## src/rtl/aggregator_stream_reader_if.sv

```systemverilog
// FIFO read port and record valid/ready handshake of the aggregator stream reader.
// master = the reader itself, slave = the FIFO/packet-builder side.
interface aggregator_stream_reader_if;
    logic [31:0]  fifo_dout;
    logic         fifo_empty;
    logic         fifo_rd_en;
    logic [255:0] rec_data;
    logic [3:0]   rec_chan;
    logic         rec_valid;
    logic         rec_ready;

    modport master (
        input  fifo_dout, fifo_empty, rec_ready,
        output fifo_rd_en, rec_data, rec_chan, rec_valid
    );
    modport slave (
        output fifo_dout, fifo_empty, rec_ready,
        input  fifo_rd_en, rec_data, rec_chan, rec_valid
    );
endinterface

```

## src/rtl/aggregator_stream_reader.sv

```systemverilog
// Rebuilds 256-bit aggregator records from the 32-bit output FIFO, drops idle filler,
// forwards data records over valid/ready and re-hunts on framing errors.
module aggregator_stream_reader #(
    parameter logic [31:0] IDLE_W0 = 32'h3C5C7C5C,
    parameter logic [31:0] IDLE_W3 = 32'h12344321,
    parameter logic [31:0] IDLE_W4 = 32'h7D6D7A5A,
    parameter logic [31:0] IDLE_W7 = 32'h55666655
) (
    input  logic                        fifo_rd_clk,
    input  logic                        rst,
    aggregator_stream_reader_if.master  bus,
    output logic [31:0]                 rec_count,
    output logic [31:0]                 idle_count,
    output logic [15:0]                 sync_err_count,
    output logic                        in_sync
);
    localparam logic [255:0] IDLE_REC = {IDLE_W0, 32'h0, 32'h0, IDLE_W3,
                                         IDLE_W4, 32'h0, 32'h0, IDLE_W7};

    typedef enum logic {HUNT, COLLECT} state_t;

    state_t       state, state_nx;
    logic [3:0]   w, w_nx;        // 8 = complete record parked, waiting for the output register
    logic         rd_vld;         // fifo_dout carries a freshly read word this cycle
    logic [31:0]  words [8];
    logic [255:0] asm_rec;
    logic         out_blocked, asm_full;
    logic         cap, handoff, inc_idle, inc_err;

    assign out_blocked    = bus.rec_valid && !bus.rec_ready;
    assign asm_full       = ({1'b0, w} + {4'd0, rd_vld}) >= 5'd8;
    assign bus.fifo_rd_en = !bus.fifo_empty && !rst && !(asm_full && out_blocked);

    // Word 7 is taken straight off the FIFO so a record can hand off on its final capture.
    always_comb begin
        for (int k = 0; k < 7; k++) asm_rec[255-32*k -: 32] = words[k];
        asm_rec[31:0] = (w == 4'd8) ? words[7] : bus.fifo_dout;
    end

    always_comb begin
        state_nx = state;
        w_nx     = w;
        cap      = 1'b0;
        handoff  = 1'b0;
        inc_idle = 1'b0;
        inc_err  = 1'b0;
        case (state)
            HUNT: begin
                if (rd_vld && bus.fifo_dout == IDLE_W7) begin
                    state_nx = COLLECT;
                    w_nx     = 4'd0;
                end
            end
            COLLECT: begin
                if (w == 4'd8) begin
                    if (!out_blocked) begin
                        handoff = 1'b1;
                        w_nx    = 4'd0;
                    end
                end else if (rd_vld) begin
                    if (w == 4'd0 && !bus.fifo_dout[31] && bus.fifo_dout != IDLE_W0) begin
                        inc_err  = 1'b1;
                        state_nx = HUNT;
                        w_nx     = 4'd0;
                    end else if (w != 4'd7) begin
                        cap  = 1'b1;
                        w_nx = w + 4'd1;
                    end else if (asm_rec == IDLE_REC) begin
                        inc_idle = 1'b1;
                        w_nx     = 4'd0;
                    end else if (asm_rec[255]) begin
                        if (out_blocked) begin
                            cap  = 1'b1;
                            w_nx = 4'd8;
                        end else begin
                            handoff = 1'b1;
                            w_nx    = 4'd0;
                        end
                    end else begin
                        inc_err  = 1'b1;
                        state_nx = HUNT;
                        w_nx     = 4'd0;
                    end
                end
            end
            default: state_nx = HUNT;
        endcase
    end

    always_ff @(posedge fifo_rd_clk) begin
        if (cap) words[w[2:0]] <= bus.fifo_dout;
    end

    always_ff @(posedge fifo_rd_clk) begin
        if (rst) begin
            state          <= HUNT;
            w              <= 4'd0;
            rd_vld         <= 1'b0;
            in_sync        <= 1'b0;
            bus.rec_valid  <= 1'b0;
            bus.rec_data   <= '0;
            bus.rec_chan   <= '0;
            rec_count      <= '0;
            idle_count     <= '0;
            sync_err_count <= '0;
        end else begin
            state   <= state_nx;
            w       <= w_nx;
            rd_vld  <= bus.fifo_rd_en;
            in_sync <= (state_nx == COLLECT);
            if (handoff) begin
                bus.rec_valid <= 1'b1;
                bus.rec_data  <= asm_rec;
                bus.rec_chan  <= asm_rec[254:251];
                rec_count     <= rec_count + 32'd1;
            end else if (bus.rec_ready) begin
                bus.rec_valid <= 1'b0;
            end
            if (inc_idle) idle_count <= idle_count + 32'd1;
            if (inc_err && sync_err_count != 16'hFFFF) sync_err_count <= sync_err_count + 16'd1;
        end
    end
endmodule

```

## src/flat_wrapper.sv

```systemverilog
// flat-port wrapper written by rule: the top's interface ports become plain ports
module aggregator_stream_reader_flat 
#(
    parameter logic [31:0] IDLE_W0 = 32'h3C5C7C5C,
    parameter logic [31:0] IDLE_W3 = 32'h12344321,
    parameter logic [31:0] IDLE_W4 = 32'h7D6D7A5A,
    parameter logic [31:0] IDLE_W7 = 32'h55666655
)
  (fifo_rd_clk, rst, rec_count, idle_count, sync_err_count, in_sync, bus_fifo_dout, bus_fifo_empty, bus_rec_ready, bus_fifo_rd_en, bus_rec_data, bus_rec_chan, bus_rec_valid);
  aggregator_stream_reader_if bus_i ();
  input  logic fifo_rd_clk;
  input  logic rst;
  output logic [31:0] rec_count;
  output logic [31:0] idle_count;
  output logic [15:0] sync_err_count;
  output logic in_sync;
  input wire logic [$bits(bus_i.fifo_dout)-1:0] bus_fifo_dout;
  input wire logic [$bits(bus_i.fifo_empty)-1:0] bus_fifo_empty;
  input wire logic [$bits(bus_i.rec_ready)-1:0] bus_rec_ready;
  output wire logic [$bits(bus_i.fifo_rd_en)-1:0] bus_fifo_rd_en;
  output wire logic [$bits(bus_i.rec_data)-1:0] bus_rec_data;
  output wire logic [$bits(bus_i.rec_chan)-1:0] bus_rec_chan;
  output wire logic [$bits(bus_i.rec_valid)-1:0] bus_rec_valid;
  assign bus_i.fifo_dout = bus_fifo_dout;
  assign bus_i.fifo_empty = bus_fifo_empty;
  assign bus_i.rec_ready = bus_rec_ready;
  assign bus_fifo_rd_en = bus_i.fifo_rd_en;
  assign bus_rec_data = bus_i.rec_data;
  assign bus_rec_chan = bus_i.rec_chan;
  assign bus_rec_valid = bus_i.rec_valid;
  aggregator_stream_reader #(.IDLE_W0(IDLE_W0), .IDLE_W3(IDLE_W3), .IDLE_W4(IDLE_W4), .IDLE_W7(IDLE_W7)) u_core (.fifo_rd_clk(fifo_rd_clk), .rst(rst), .bus(bus_i), .rec_count(rec_count), .idle_count(idle_count), .sync_err_count(sync_err_count), .in_sync(in_sync));
endmodule
```

## config.mk

```make
export PLATFORM = asap7
export DESIGN_NAME = aggregator_stream_reader_flat
export DESIGN_NICKNAME = d
export VERILOG_FILES = /design/src/rtl/aggregator_stream_reader_if.sv /design/src/rtl/aggregator_stream_reader.sv /design/src/flat_wrapper.sv
export SDC_FILE = /design/constraint.sdc
export NUM_CORES = 1
export LEC_CHECK = 0
export BUFFER_PORTS_ARGS = -buffer_cell BUFx2_ASAP7_75t_R
export CORE_UTILIZATION = 50
export CORNER = TC
export CTS_CLUSTER_DIAMETER = 15
export DETAILED_ROUTE_END_ITERATION = 7
export PLACE_DENSITY = 0.69
export SLEW_MARGIN = 20
export SYNTH_ARGS = -nofsm -noshare
export SYNTH_HDL_FRONTEND = slang
export SYNTH_SLANG_ARGS = --single-unit
```

## constraint.sdc

```tcl
# times in ps, capacitances in fF
create_clock -name fifo_rd_clk -period 540 [get_ports fifo_rd_clk]
set_clock_uncertainty 5 [all_clocks]
set_input_delay 54 -clock fifo_rd_clk [delete_from_list [all_inputs] [get_ports fifo_rd_clk]]
set_output_delay 54 -clock fifo_rd_clk [all_outputs]
set_load 5 [all_outputs]
```

==> results of run 1 <==
-- power groups by stage --
stage / logic, W / registers [W] / clock network [W]
5_1_grt: 0.0000702 / 0.00133 / 0.00100
3_3_place_gp: 0.0000650 / 0.00138 / 0
3_5_place_dp: 0.0000653 / 0.00138 / 0
2_1_floorplan: 0.0000443 / 0.00138 / 0
6_report: 0.0000675 / 0.00133 / 0.000965
4_1_cts: 0.0000673 / 0.00133 / 0.000969
-- state kept, by name, indices dropped and copies added, names as in the netlist --
name,cells
u_core.bus.rec_chan,3
u_core.idle_count,32
u_core.sync_err_count,16
u_core.bus.rec_valid,1
u_core.bus.rec_data,253
u_core.rd_vld,1
u_core.in_sync,1
u_core.w,4
u_core.words,256
u_core.rec_count,32
-- worst max path at each step --
stage / from / endpoint / slack (ps) / cells past startpoint
detailed placement: u_core.w[1]$_SDFFE_PP0P_ / u_core.rec_count[25]$_SDFFE_PP0P_ / 30 / 10
finish: u_core.w[0]$_SDFFE_PP0P_ / u_core.idle_count[10]$_SDFFE_PP0P_ / 19 / 9
CTS: u_core.w[1]$_SDFFE_PP0P_ / u_core.rec_count[25]$_SDFFE_PP0P_ / 31 / 10
floorplan: u_core.w[0]$_SDFFE_PP0P_ / u_core.rec_count[30]$_SDFFE_PP0P_ / 58 / 12
global placement: u_core.w[1]$_SDFFE_PP0P_ / u_core.rec_count[25]$_SDFFE_PP0P_ / 39 / 10
global route: u_core.w[0]$_SDFFE_PP0P_ / u_core.idle_count[10]$_SDFFE_PP0P_ / 7 / 9
-- routing by layer --
metal	track usage [%]	vias up	share of wire (%)
M1	-	9633	-
M2	31.6	14000	39
M3	24.3	1696	46
M4	4.05	306	12
M5	2.57	4	3.2
M6	0	0	0.11
M7	0	-	0
-- worst reg2reg max path, stage delays in order, from the launching register on --
cell	delay, ps
DFFHQNx1	54
AND3x1	51
NAND2x1	71
AND3x1	36
OA211x2	27
AND5x1	57
AND2x2	45
AND3x1	84
AND5x1	59
AO21x1	18
-- metrics by stage --
stage / utilization, % / cells
finish: 56.1 / 3311
global route: 56.1 / 3311
CTS: 56.1 / 3310
detailed placement: 54.0 / 3237
global placement: 54.0 / 3237
floorplan: - / 2755
-- area by class of cell --
class / instances / area [um^2] / share of cell area [%]
Multi-Input combinational cell: 1533 / 152 / 37.9
Clock inverter: 7 / 0.875 / 0.218
Sequential cell: 599 / 175 / 43.5
Inverter: 414 / 18.2 / 4.52
Tap cell: 248 / 7.23 / 1.80
Clock buffer: 53 / 12.7 / 3.17
Timing Repair Buffer: 457 / 36.0 / 8.97
-- cells in the final DEF (no fill, tap or decap), types with 25 or more instances in the layout --
cell / netlist / routed
NOR2x1: 265 / 265
BUFx3: 5 / 50
BUFx16f: 0 / 30
AND4x1: 53 / 53
NAND2x1: 299 / 299
OAI21x1: 26 / 26
AND2x2: 30 / 30
AND3x1: 38 / 38
AND5x1: 38 / 38
BUFx2: 204 / 399
AO21x1: 260 / 259
OA21x2: 39 / 39
AOI211x1: 38 / 38
OR4x1: 37 / 37
DFFHQNx1: 599 / 599
OA211x2: 269 / 269
OR3x1: 58 / 58
OR2x2: 25 / 25
INVx1: 414 / 413
-- synth_stat cells (2+ instances only) --
cell      instances  area, um^2
OR4x1            37        3.78
OR5x1            16        1.87
NOR3x1            5       0.802
XNOR2x2          20        3.21
AND5x1           38        4.43
BUFx2           204        14.9
NOR2x1          265        23.2
AOI21x1           7       0.816
AND4x1           53        5.41
OA21x2           39        3.98
OR2x2            25        2.19
OAI21x1          26        3.03
AND3x1           38        3.32
INVx1           414        18.1
BUFx3             5       0.437
OA211x2         269        31.4
AND2x2           30        2.62
AOI211x1         38        6.65
NAND3x1           2       0.321
AO21x1          260        22.7
DFFHQNx1        599         175
OA22x2            2       0.292
NAND2x1         299        26.2
OR3x1            58        5.07
-- cells by family (layout without fill, tap and decap cells) --
family | Yosys count | count (layout)
AOI/OAI and AO/OA | 644 | 644
xor gates and xnor gates | 21 | 21
buffers and inverters | 623 | 931
DFF | 599 | 599
and+or+nand+nor | 868 | 868
-- what timing repair did --
action / CTS / global route
hold buffers: 13 / 0
endpoints found under the hold margin: 35 / 0
setup buffers: 0 / 0
==> flow_summary.toml, run 1 <==
[outcome]
outcome = "completed"

[sta]
timing.final.crit_share_pct = 96.6
slew-limit-headroom_pct = 23.7
hold_violations = 0
rsz0062_at_grt = "false"
period_needed_ps = 521
fmax_mhz = 1920
maxSlewViolCount = 0
holdWs_ps = 2.63
worst_pin_slew_ps = 244
tns_ps = 0
setup_viol = 0
final.setup.worst_slack_ps = 18.5

[finish]
finalInstanceArea_um2 = 402
n_antenna_cell = 0
nNetsFinal = 3075
drive_above_1_share_pct = 29.6
area_delta_synth_final_pct = 11.6
nFillCells = 3682

[synth]
yosys.area_share.simple_pct = 22.0
synth_adder_area_share_pct = 0
yosys_warnings = 1
ys_seq_elements = 599
synth_area_um2 = 360
synth_comb_area_leader = "simple AND/OR/NAND/NOR gates"
synth_compound_area_share_pct = 19.3
synth.avg_cell_area_um2 = 0.131
synthDistinctLibCells = 30
ys.flop_type = "DFFHQNx1"
syn-num-nets = 2791
synthCells = 2755
synth_seq_area_share_pct = 48.5
yosys.area_share.xor_xnor_pct = 0.939
synthArstFlopShare_pct = 0

[clock_tree]
tritoncts = "done"
clk_pin_slew_ps = 25
root_buffer = "BUFx8"
clkSinkCount = 599
cts-buffers-inserted = 34
cts_resized = 0
insertion_delay_ps = 96
htreeDepth = 2
ctsLongestPathBuffers = 3

[critical_path]
regToRegSetupSlack_ps = 19
slowest_delay_ps = 84
ff2ff_path_depth = 9
worstSetupStartpointType = "flop"
critPathArrivalTime_ps = 595
crit_path_end_kind = "flop"
cp_top_family = "simple AND/OR/NAND/NOR gates"
r2r-start = "u_core.w[0]$_SDFFE_PP0P_"
cp_data_required_time_ps = 614
crit_top_cell = "AND3x1"
cp_max_fo = 17
worstPathCellList = "AND3x1 > NAND2x1 > AND3x1 > OA211x2 > AND5x1 > AND2x2 > AND3x1 > AND5x1 > AO21x1"
crit_path_top_delay_cell = "AND3x1"
crit_type = "flop to flop"
crit_buf_inv = 0
regToRegEndpoint = "u_core.idle_count[10]$_SDFFE_PP0P_"

[detailed_routing]
wl_per_cell_um = 2.76
dr.pass1.iters = 4
route.m3.wl_mm = 4.16
drt_wl_total_mm = 9.13
dr_wl_m4_mm = 1.11
wl_m2_mm = 3.56
vias = 25600
first_iter_violations = 861
drc = 0
avgViaCountPerCell = 7.75
ant_nets = 0

[global_routing]
grt_pass1_wl_mm = 13.2
globalRouteTotalUtil_pct = 12.7
overflow = 0
grt_pass1_vias = 22400
grt_max_degree = 156

[place]
place_area_um2 = 387
gp_congestion = 0.603
dp_hpwl_mm = 6.59
place_worst_setup_slack_ps = 30.0
numPortBuffers = 378

[power]
pwr-share-clk_pct = 40.8
irDropWorstVdd_v = 0.00386
power_frac_seq_pct = 56.3
leakage_nw = 399
p_per_area_nw_per_um2 = 5880
power_w = 0.00236
p_comb_share_pct = 2.9
power.switching_w = 0.000523
swShare_pct = 22.1
p_int_w = 0.00184

[worst_hold_path]
hp-class = "input pin to flop"
worstHoldEndpoint = "u_core.words[7][25]$_DFFE_PP_"
hold_depth = 2
worstHoldStart = "bus_fifo_dout[25]"

[floorplanning]
num_io_pins = 379
fp.dieW_um = 28.8
coreArea_um2 = 716
initial_core_util_pct = 50.3
die_area_um2 = 832
fp-row-count = 99
die_y_um = 28.8

[job]
cap_violations = 0
No activity file was read; power rests on OpenSTA's default activity.
==> run 2, diff against run 1 <==
--- a/config.mk
+++ b/config.mk
@@ -10,7 +10,9 @@
 export CORNER = TC
 export CTS_CLUSTER_DIAMETER = 15
 export DETAILED_ROUTE_END_ITERATION = 7
+export HOLD_SLACK_MARGIN = 5.0
 export PLACE_DENSITY = 0.69
+export REMOVE_ABC_BUFFERS = 1
 export SLEW_MARGIN = 20
 export SYNTH_ARGS = -nofsm -noshare
 export SYNTH_HDL_FRONTEND = slang
==> run 2 against run 1 <==
Non-clock buffer count increased by 7. Highest routed layer unchanged. Clock power increased by 5%. Register-to-register slack better by 9.7 ps. Largest power group unchanged. Critical path type unchanged. Critical path depth grew 2. Sequential share of layout area is 0.16 points lower.
==> flow_summary.toml, run 2 (synthesized netlist as in run 1, its figures left out) <==
[critical_path]
regToRegSetupSlack_ps = 28
worstPathCellList = "AND3x1 > BUFx3 > AND5x1 > AO21x1 > AND5x1 > AND4x1 > AND2x2 > AND3x1 > BUFx3 > AO221x1 > NOR2x1"
crit_buf_inv = 2
slowest_delay_ps = 75
crit_path_end_kind = "flop"
cp_data_required_time_ps = 619
cp_max_fo = 15
worstSetupStartpointType = "flop"
cp_top_family = "simple AND/OR/NAND/NOR gates"
crit_type = "flop to flop"
critPathArrivalTime_ps = 590
crit_path_top_delay_cell = "AND3x1"

[clock_tree]
clk_pin_slew_ps = 18
cts-buffers-inserted = 34
clkSinkCount = 599
cts_resized = 0
insertion_delay_ps = 96
cts_post_setup_buffers_inserted = 0
tritoncts = "done"
root_buffer = "BUFx8"
htreeDepth = 2
ctsLongestPathBuffers = 3

[power]
p_per_area_nw_per_um2 = 5970
power_w = 0.00241
irDropWorstVdd_v = 0.00449
leakage_nw = 399

[finish]
layout_common_cells = "599 x DFFHQNx1, 413 x INVx1, 400 x BUFx2"
n_antenna_cell = 0
largest_reg_flops = 256
nNetsFinal = 3082
mostFrequentLayoutCell = "DFFHQNx1"
finalInstanceArea_um2 = 403
area_delta_synth_final_pct = 12.0
drive_above_1_share_pct = 29.8

[sta]
final.setup.worst_slack_ps = 28.2
slew-limit-headroom_pct = 21.6
rsz0062_at_grt = "false"
hold_violations = 0
timing.final.crit_share_pct = 94.8
period_needed_ps = 512
worst_pin_slew_ps = 251
setup_viol = 0
fmax_mhz = 1950
holdWs_ps = 9.72
maxSlewViolCount = 0

[detailed_routing]
dr.pass1.iters = 6
avgViaCountPerCell = 7.62
ant_nets = 0
vias = 25300
drt_wl_total_mm = 8.73
wl_per_cell_um = 2.63
first_iter_violations = 726
drc = 0

[job]
cap_violations = 0

[global_routing]
globalRouteTotalUtil_pct = 12.2
grt_pass1_wl_mm = 12.8
grt_max_degree = 137
grt_pass1_vias = 22400
overflow = 0

[outcome]
outcome = "completed"

[floorplanning]
fp-row-count = 99
die_y_um = 28.8
num_io_pins = 379
fp.dieW_um = 28.8
coreArea_um2 = 716
initial_core_util_pct = 50.3
die_area_um2 = 832

[place]
gp_congestion = 0.592
place_area_um2 = 386
place_worst_setup_slack_ps = 37.5
dp_hpwl_mm = 6.29
numPortBuffers = 378

[worst_hold_path]
hp-class = "input pin to flop"
-- run 2: changes by cell type in the layout (fill, tap and decap cells not counted), moves of 2 or more --
cell    before  now
BUFx3       50   52
INVx3        1    7
BUFx24       2    4
INVx5        2    0
-- run 2: worst paths after layout --
path	start	end	cells past startpoint
hold reg to reg	u_core.bus.rec_data[20]$_SDFFE_PP0P_	u_core.bus.rec_data[20]$_SDFFE_PP0P_	1
setup reg to reg	u_core.w[0]$_SDFFE_PP0P_	u_core.idle_count[7]$_SDFFE_PP0P_	11
hold / removal	bus_fifo_dout[20]	u_core.words[6][20]$_DFFE_PP_	3
setup / recovery	u_core.w[0]$_SDFFE_PP0P_	u_core.idle_count[7]$_SDFFE_PP0P_	11
-- run 2: timing repair --
item	in CTS	in global routing
endpoints found under the setup margin	0	0
hold buffers	21	0
hold endpoints to repair	118	0
-- run 2: per-layer routing --
layer | share of wire (%) | routed length (um) | GRT usage, % | up-vias
M1 | - | - | - | 9648
M3 | 46 | 4010 | 23.4 | 1594
M5 | 3.4 | 297 | 2.58 | 2
M4 | 11 | 955 | 3.43 | 293
M7 | 0 | 0 | 0 | -
M2 | 40 | 3460 | 30.1 | 13800
M6 | 0.023 | 2 | 0 | 0
-- run 2: through the flow --
stage	utilization (%)	TNS, ps	cells
after floorplan	-	-513569	2546
after global placement	54.0	0	3236
after detailed placement	54.0	0	3236
after CTS	56.3	0	3317
after global routing	56.3	0	3318
final	56.3	0	3318
-- run 2: worst reg2reg max path, delay by kind of cell (launching register included) --
kind / cells / stage delay [ps]
AOI/OAI and AO/OA: 2 / 44
buffers and inverters: 2 / 88
DFF: 1 / 55
and+or+nand+nor: 7 / 310
-- run 2: area by class of cell --
cell class / count / area, um^2
Clock buffer: 47 / 13.1
Clock inverter: 13 / 2.00
Fill cell: 3680 / 313
Inverter: 414 / 18.2
Multi-Input combinational cell: 1533 / 152
Sequential cell: 599 / 175
Tap cell: 248 / 7.23
Timing Repair Buffer: 464 / 36.0
-- run 2: power by group --
part | internal, W | total [W] | switching (W) | leakage (nW)
registers | 0.00132 | 0.00133 | 0.00000821 | 129
logic | 0.0000225 | 0.0000646 | 0.0000418 | 247
clock network | 0.000529 | 0.00101 | 0.000481 | 22.3
==> run 3, diff against run 2 <==
--- a/config.mk
+++ b/config.mk
@@ -12,7 +12,6 @@
 export DETAILED_ROUTE_END_ITERATION = 7
 export HOLD_SLACK_MARGIN = 5.0
 export PLACE_DENSITY = 0.69
-export REMOVE_ABC_BUFFERS = 1
 export SLEW_MARGIN = 20
 export SYNTH_ARGS = -nofsm -noshare
 export SYNTH_HDL_FRONTEND = slang
==> run 3 against run 2 <==
Power shrank 1.8%. Non-clock buffer count shrank 4. Hold slack better by 1.6 ps. Cell count shrank 0.12%. Via count up 1.4%. Critical path depth is 2 lower. Global-route usage up 0.57 points. Largest power group unchanged. Fmax is 2.1% lower. Largest cell class unchanged. Worst setup slack got worse by 11 ps. Cell area decreased by 0.31%. Sequential power about the same. Clock power down 5%.
==> flow_summary.toml, run 3 (synthesized netlist as in run 1, its figures left out) <==
[sta]
fmax_mhz = 1910
slew-limit-headroom_pct = 23.7
maxSlewViolCount = 0
rsz0062_at_grt = "false"
period_needed_ps = 523
worst_pin_slew_ps = 244
timing.final.crit_share_pct = 96.8
hold_violations = 0
setup_viol = 0
holdWs_ps = 11.3
tns_ps = 0

[power]
leakage_nw = 399
swShare_pct = 22.1
irDropWorstVdd_v = 0.00385
power_w = 0.00236
power.switching_w = 0.000522
p_per_area_nw_per_um2 = 5880
pwr-share-clk_pct = 40.8
p_int_w = 0.00184
power_frac_seq_pct = 56.3
p_comb_share_pct = 2.9

[clock_tree]
clkSinkCount = 599
cts_resized = 0
clk_pin_slew_ps = 19
tritoncts = "done"
cts_post_setup_buffers_inserted = 0
insertion_delay_ps = 95
htreeDepth = 2
ctsLongestPathBuffers = 3
root_buffer = "BUFx8"
hold_buffers = 16
cts-buffers-inserted = 34

[place]
numPortBuffers = 378
place_area_um2 = 387
dp_hpwl_mm = 6.59
gp_congestion = 0.603

[critical_path]
slowest_delay_ps = 83
worstSetupStartpointType = "flop"
crit_type = "flop to flop"
cp-startpoint = "u_core.w[0]$_SDFFE_PP0P_"
critical_path.endpoint = "u_core.idle_count[10]$_SDFFE_PP0P_"
r2r-start = "u_core.w[0]$_SDFFE_PP0P_"
crit_top_cell = "AND3x1"
ff2ff_path_depth = 9
critPathArrivalTime_ps = 596
regToRegEndpoint = "u_core.idle_count[10]$_SDFFE_PP0P_"
crit_path_end_kind = "flop"
cp_data_required_time_ps = 614
regToRegSetupSlack_ps = 17
worstPathCellList = "AND3x1 > NAND2x1 > AND3x1 > OA211x2 > AND5x1 > AND2x2 > AND3x1 > AND5x1 > AO21x1"
cp_max_fo = 17
crit_path_top_delay_cell = "AND3x1"

[floorplanning]
die_area_um2 = 832
die_y_um = 28.8
fp.dieW_um = 28.8
num_io_pins = 379
coreArea_um2 = 716
fp-row-count = 99
initial_core_util_pct = 50.3

[detailed_routing]
wl_per_cell_um = 2.76
vias = 25700
ant_nets = 0
first_iter_violations = 844
dr.pass1.iters = 7
avgViaCountPerCell = 7.74
drt_wl_total_mm = 9.14
drc = 0

[global_routing]
grt_pass1_wl_mm = 13.2
globalRouteTotalUtil_pct = 12.7
overflow = 0
grt_max_degree = 156
grt_pass1_vias = 22400

[finish]
layout_common_cells = "599 x DFFHQNx1, 413 x INVx1, 402 x BUFx2"
mostFrequentLayoutCell = "DFFHQNx1"
n_antenna_cell = 0
nFillCells = 3685
drive_above_1_share_pct = 29.7
area_delta_synth_final_pct = 11.6
nNetsFinal = 3078
fin_util_pct = 56.2
final-seq-area_um2 = 175
multi_input_area_um2 = 152
finalInstanceArea_um2 = 402
largest_reg_flops = 256

[outcome]
outcome = "completed"

[worst_hold_path]
hp-class = "input pin to flop"

[job]
cap_violations = 0
## run 3: cell count changes in the layout (fill, tap and decap cells not counted), sizes merged
cell / change
INV: -3
CKINVDC: -3
BUF: +2
## run 3: how the worst min path moves through the flow
stage	startpoint	endpoint	slack, ps	depth (start not counted)
6_report	bus_fifo_dout[29]	u_core.words[6][29]$_DFFE_PP_	11	3
5_1_grt	bus_fifo_dout[24]	u_core.words[6][24]$_DFFE_PP_	9	3
4_1_cts	bus_fifo_dout[24]	u_core.words[6][24]$_DFFE_PP_	8	3
3_3_place_gp	u_core.bus.rec_data[8]$_SDFFE_PP0P_	u_core.bus.rec_data[8]$_SDFFE_PP0P_	54	1
2_1_floorplan	bus_fifo_empty	u_core.rd_vld$_SDFF_PP0_	45	1
3_5_place_dp	u_core.bus.rec_data[10]$_SDFFE_PP0P_	u_core.bus.rec_data[10]$_SDFFE_PP0P_	53	1
## run 3: critical path, delay by kind of cell (launching register included)
kind	cells	cell delay, ps
compound gates	2	45
flops	1	54
simple gates	7	392
## run 3: metrics by stage
stage	setup WS, ps	std cells
after floorplan	57.6	2755
after global placement	38.9	3237
after detailed placement	30.0	3237
after CTS	31.0	3313
after global routing	6.89	3314
final	17.2	3314
## run 3: final cells by class
class / instances / area share (%)
Tap cell: 248 / 1.80
Clock buffer: 53 / 3.17
Inverter: 414 / 4.51
Clock inverter: 7 / 0.218
Timing Repair Buffer: 460 / 9.02
Multi-Input combinational cell: 1533 / 37.9
Sequential cell: 599 / 43.4
## run 3: layer usage
metal	GRT usage (%)	routed length (um)	vias to the layer above
M7	0	1	-
M6	0	0	2
M5	2.57	293	4
M4	4.06	1120	309
M3	24.3	4170	1742
M2	31.5	3550	14000
M1	-	-	9639
## run 3: power groups by stage
stage | clock [W] | sequential, W | combinational [W]
finish | 0.000964 | 0.00133 | 0.0000679
global route | 0.00100 | 0.00133 | 0.0000706
detailed placement | 0 | 0.00138 | 0.0000653
global placement | 0 | 0.00138 | 0.0000650
floorplan | 0 | 0.00138 | 0.0000443
CTS | 0.000969 | 0.00133 | 0.0000677
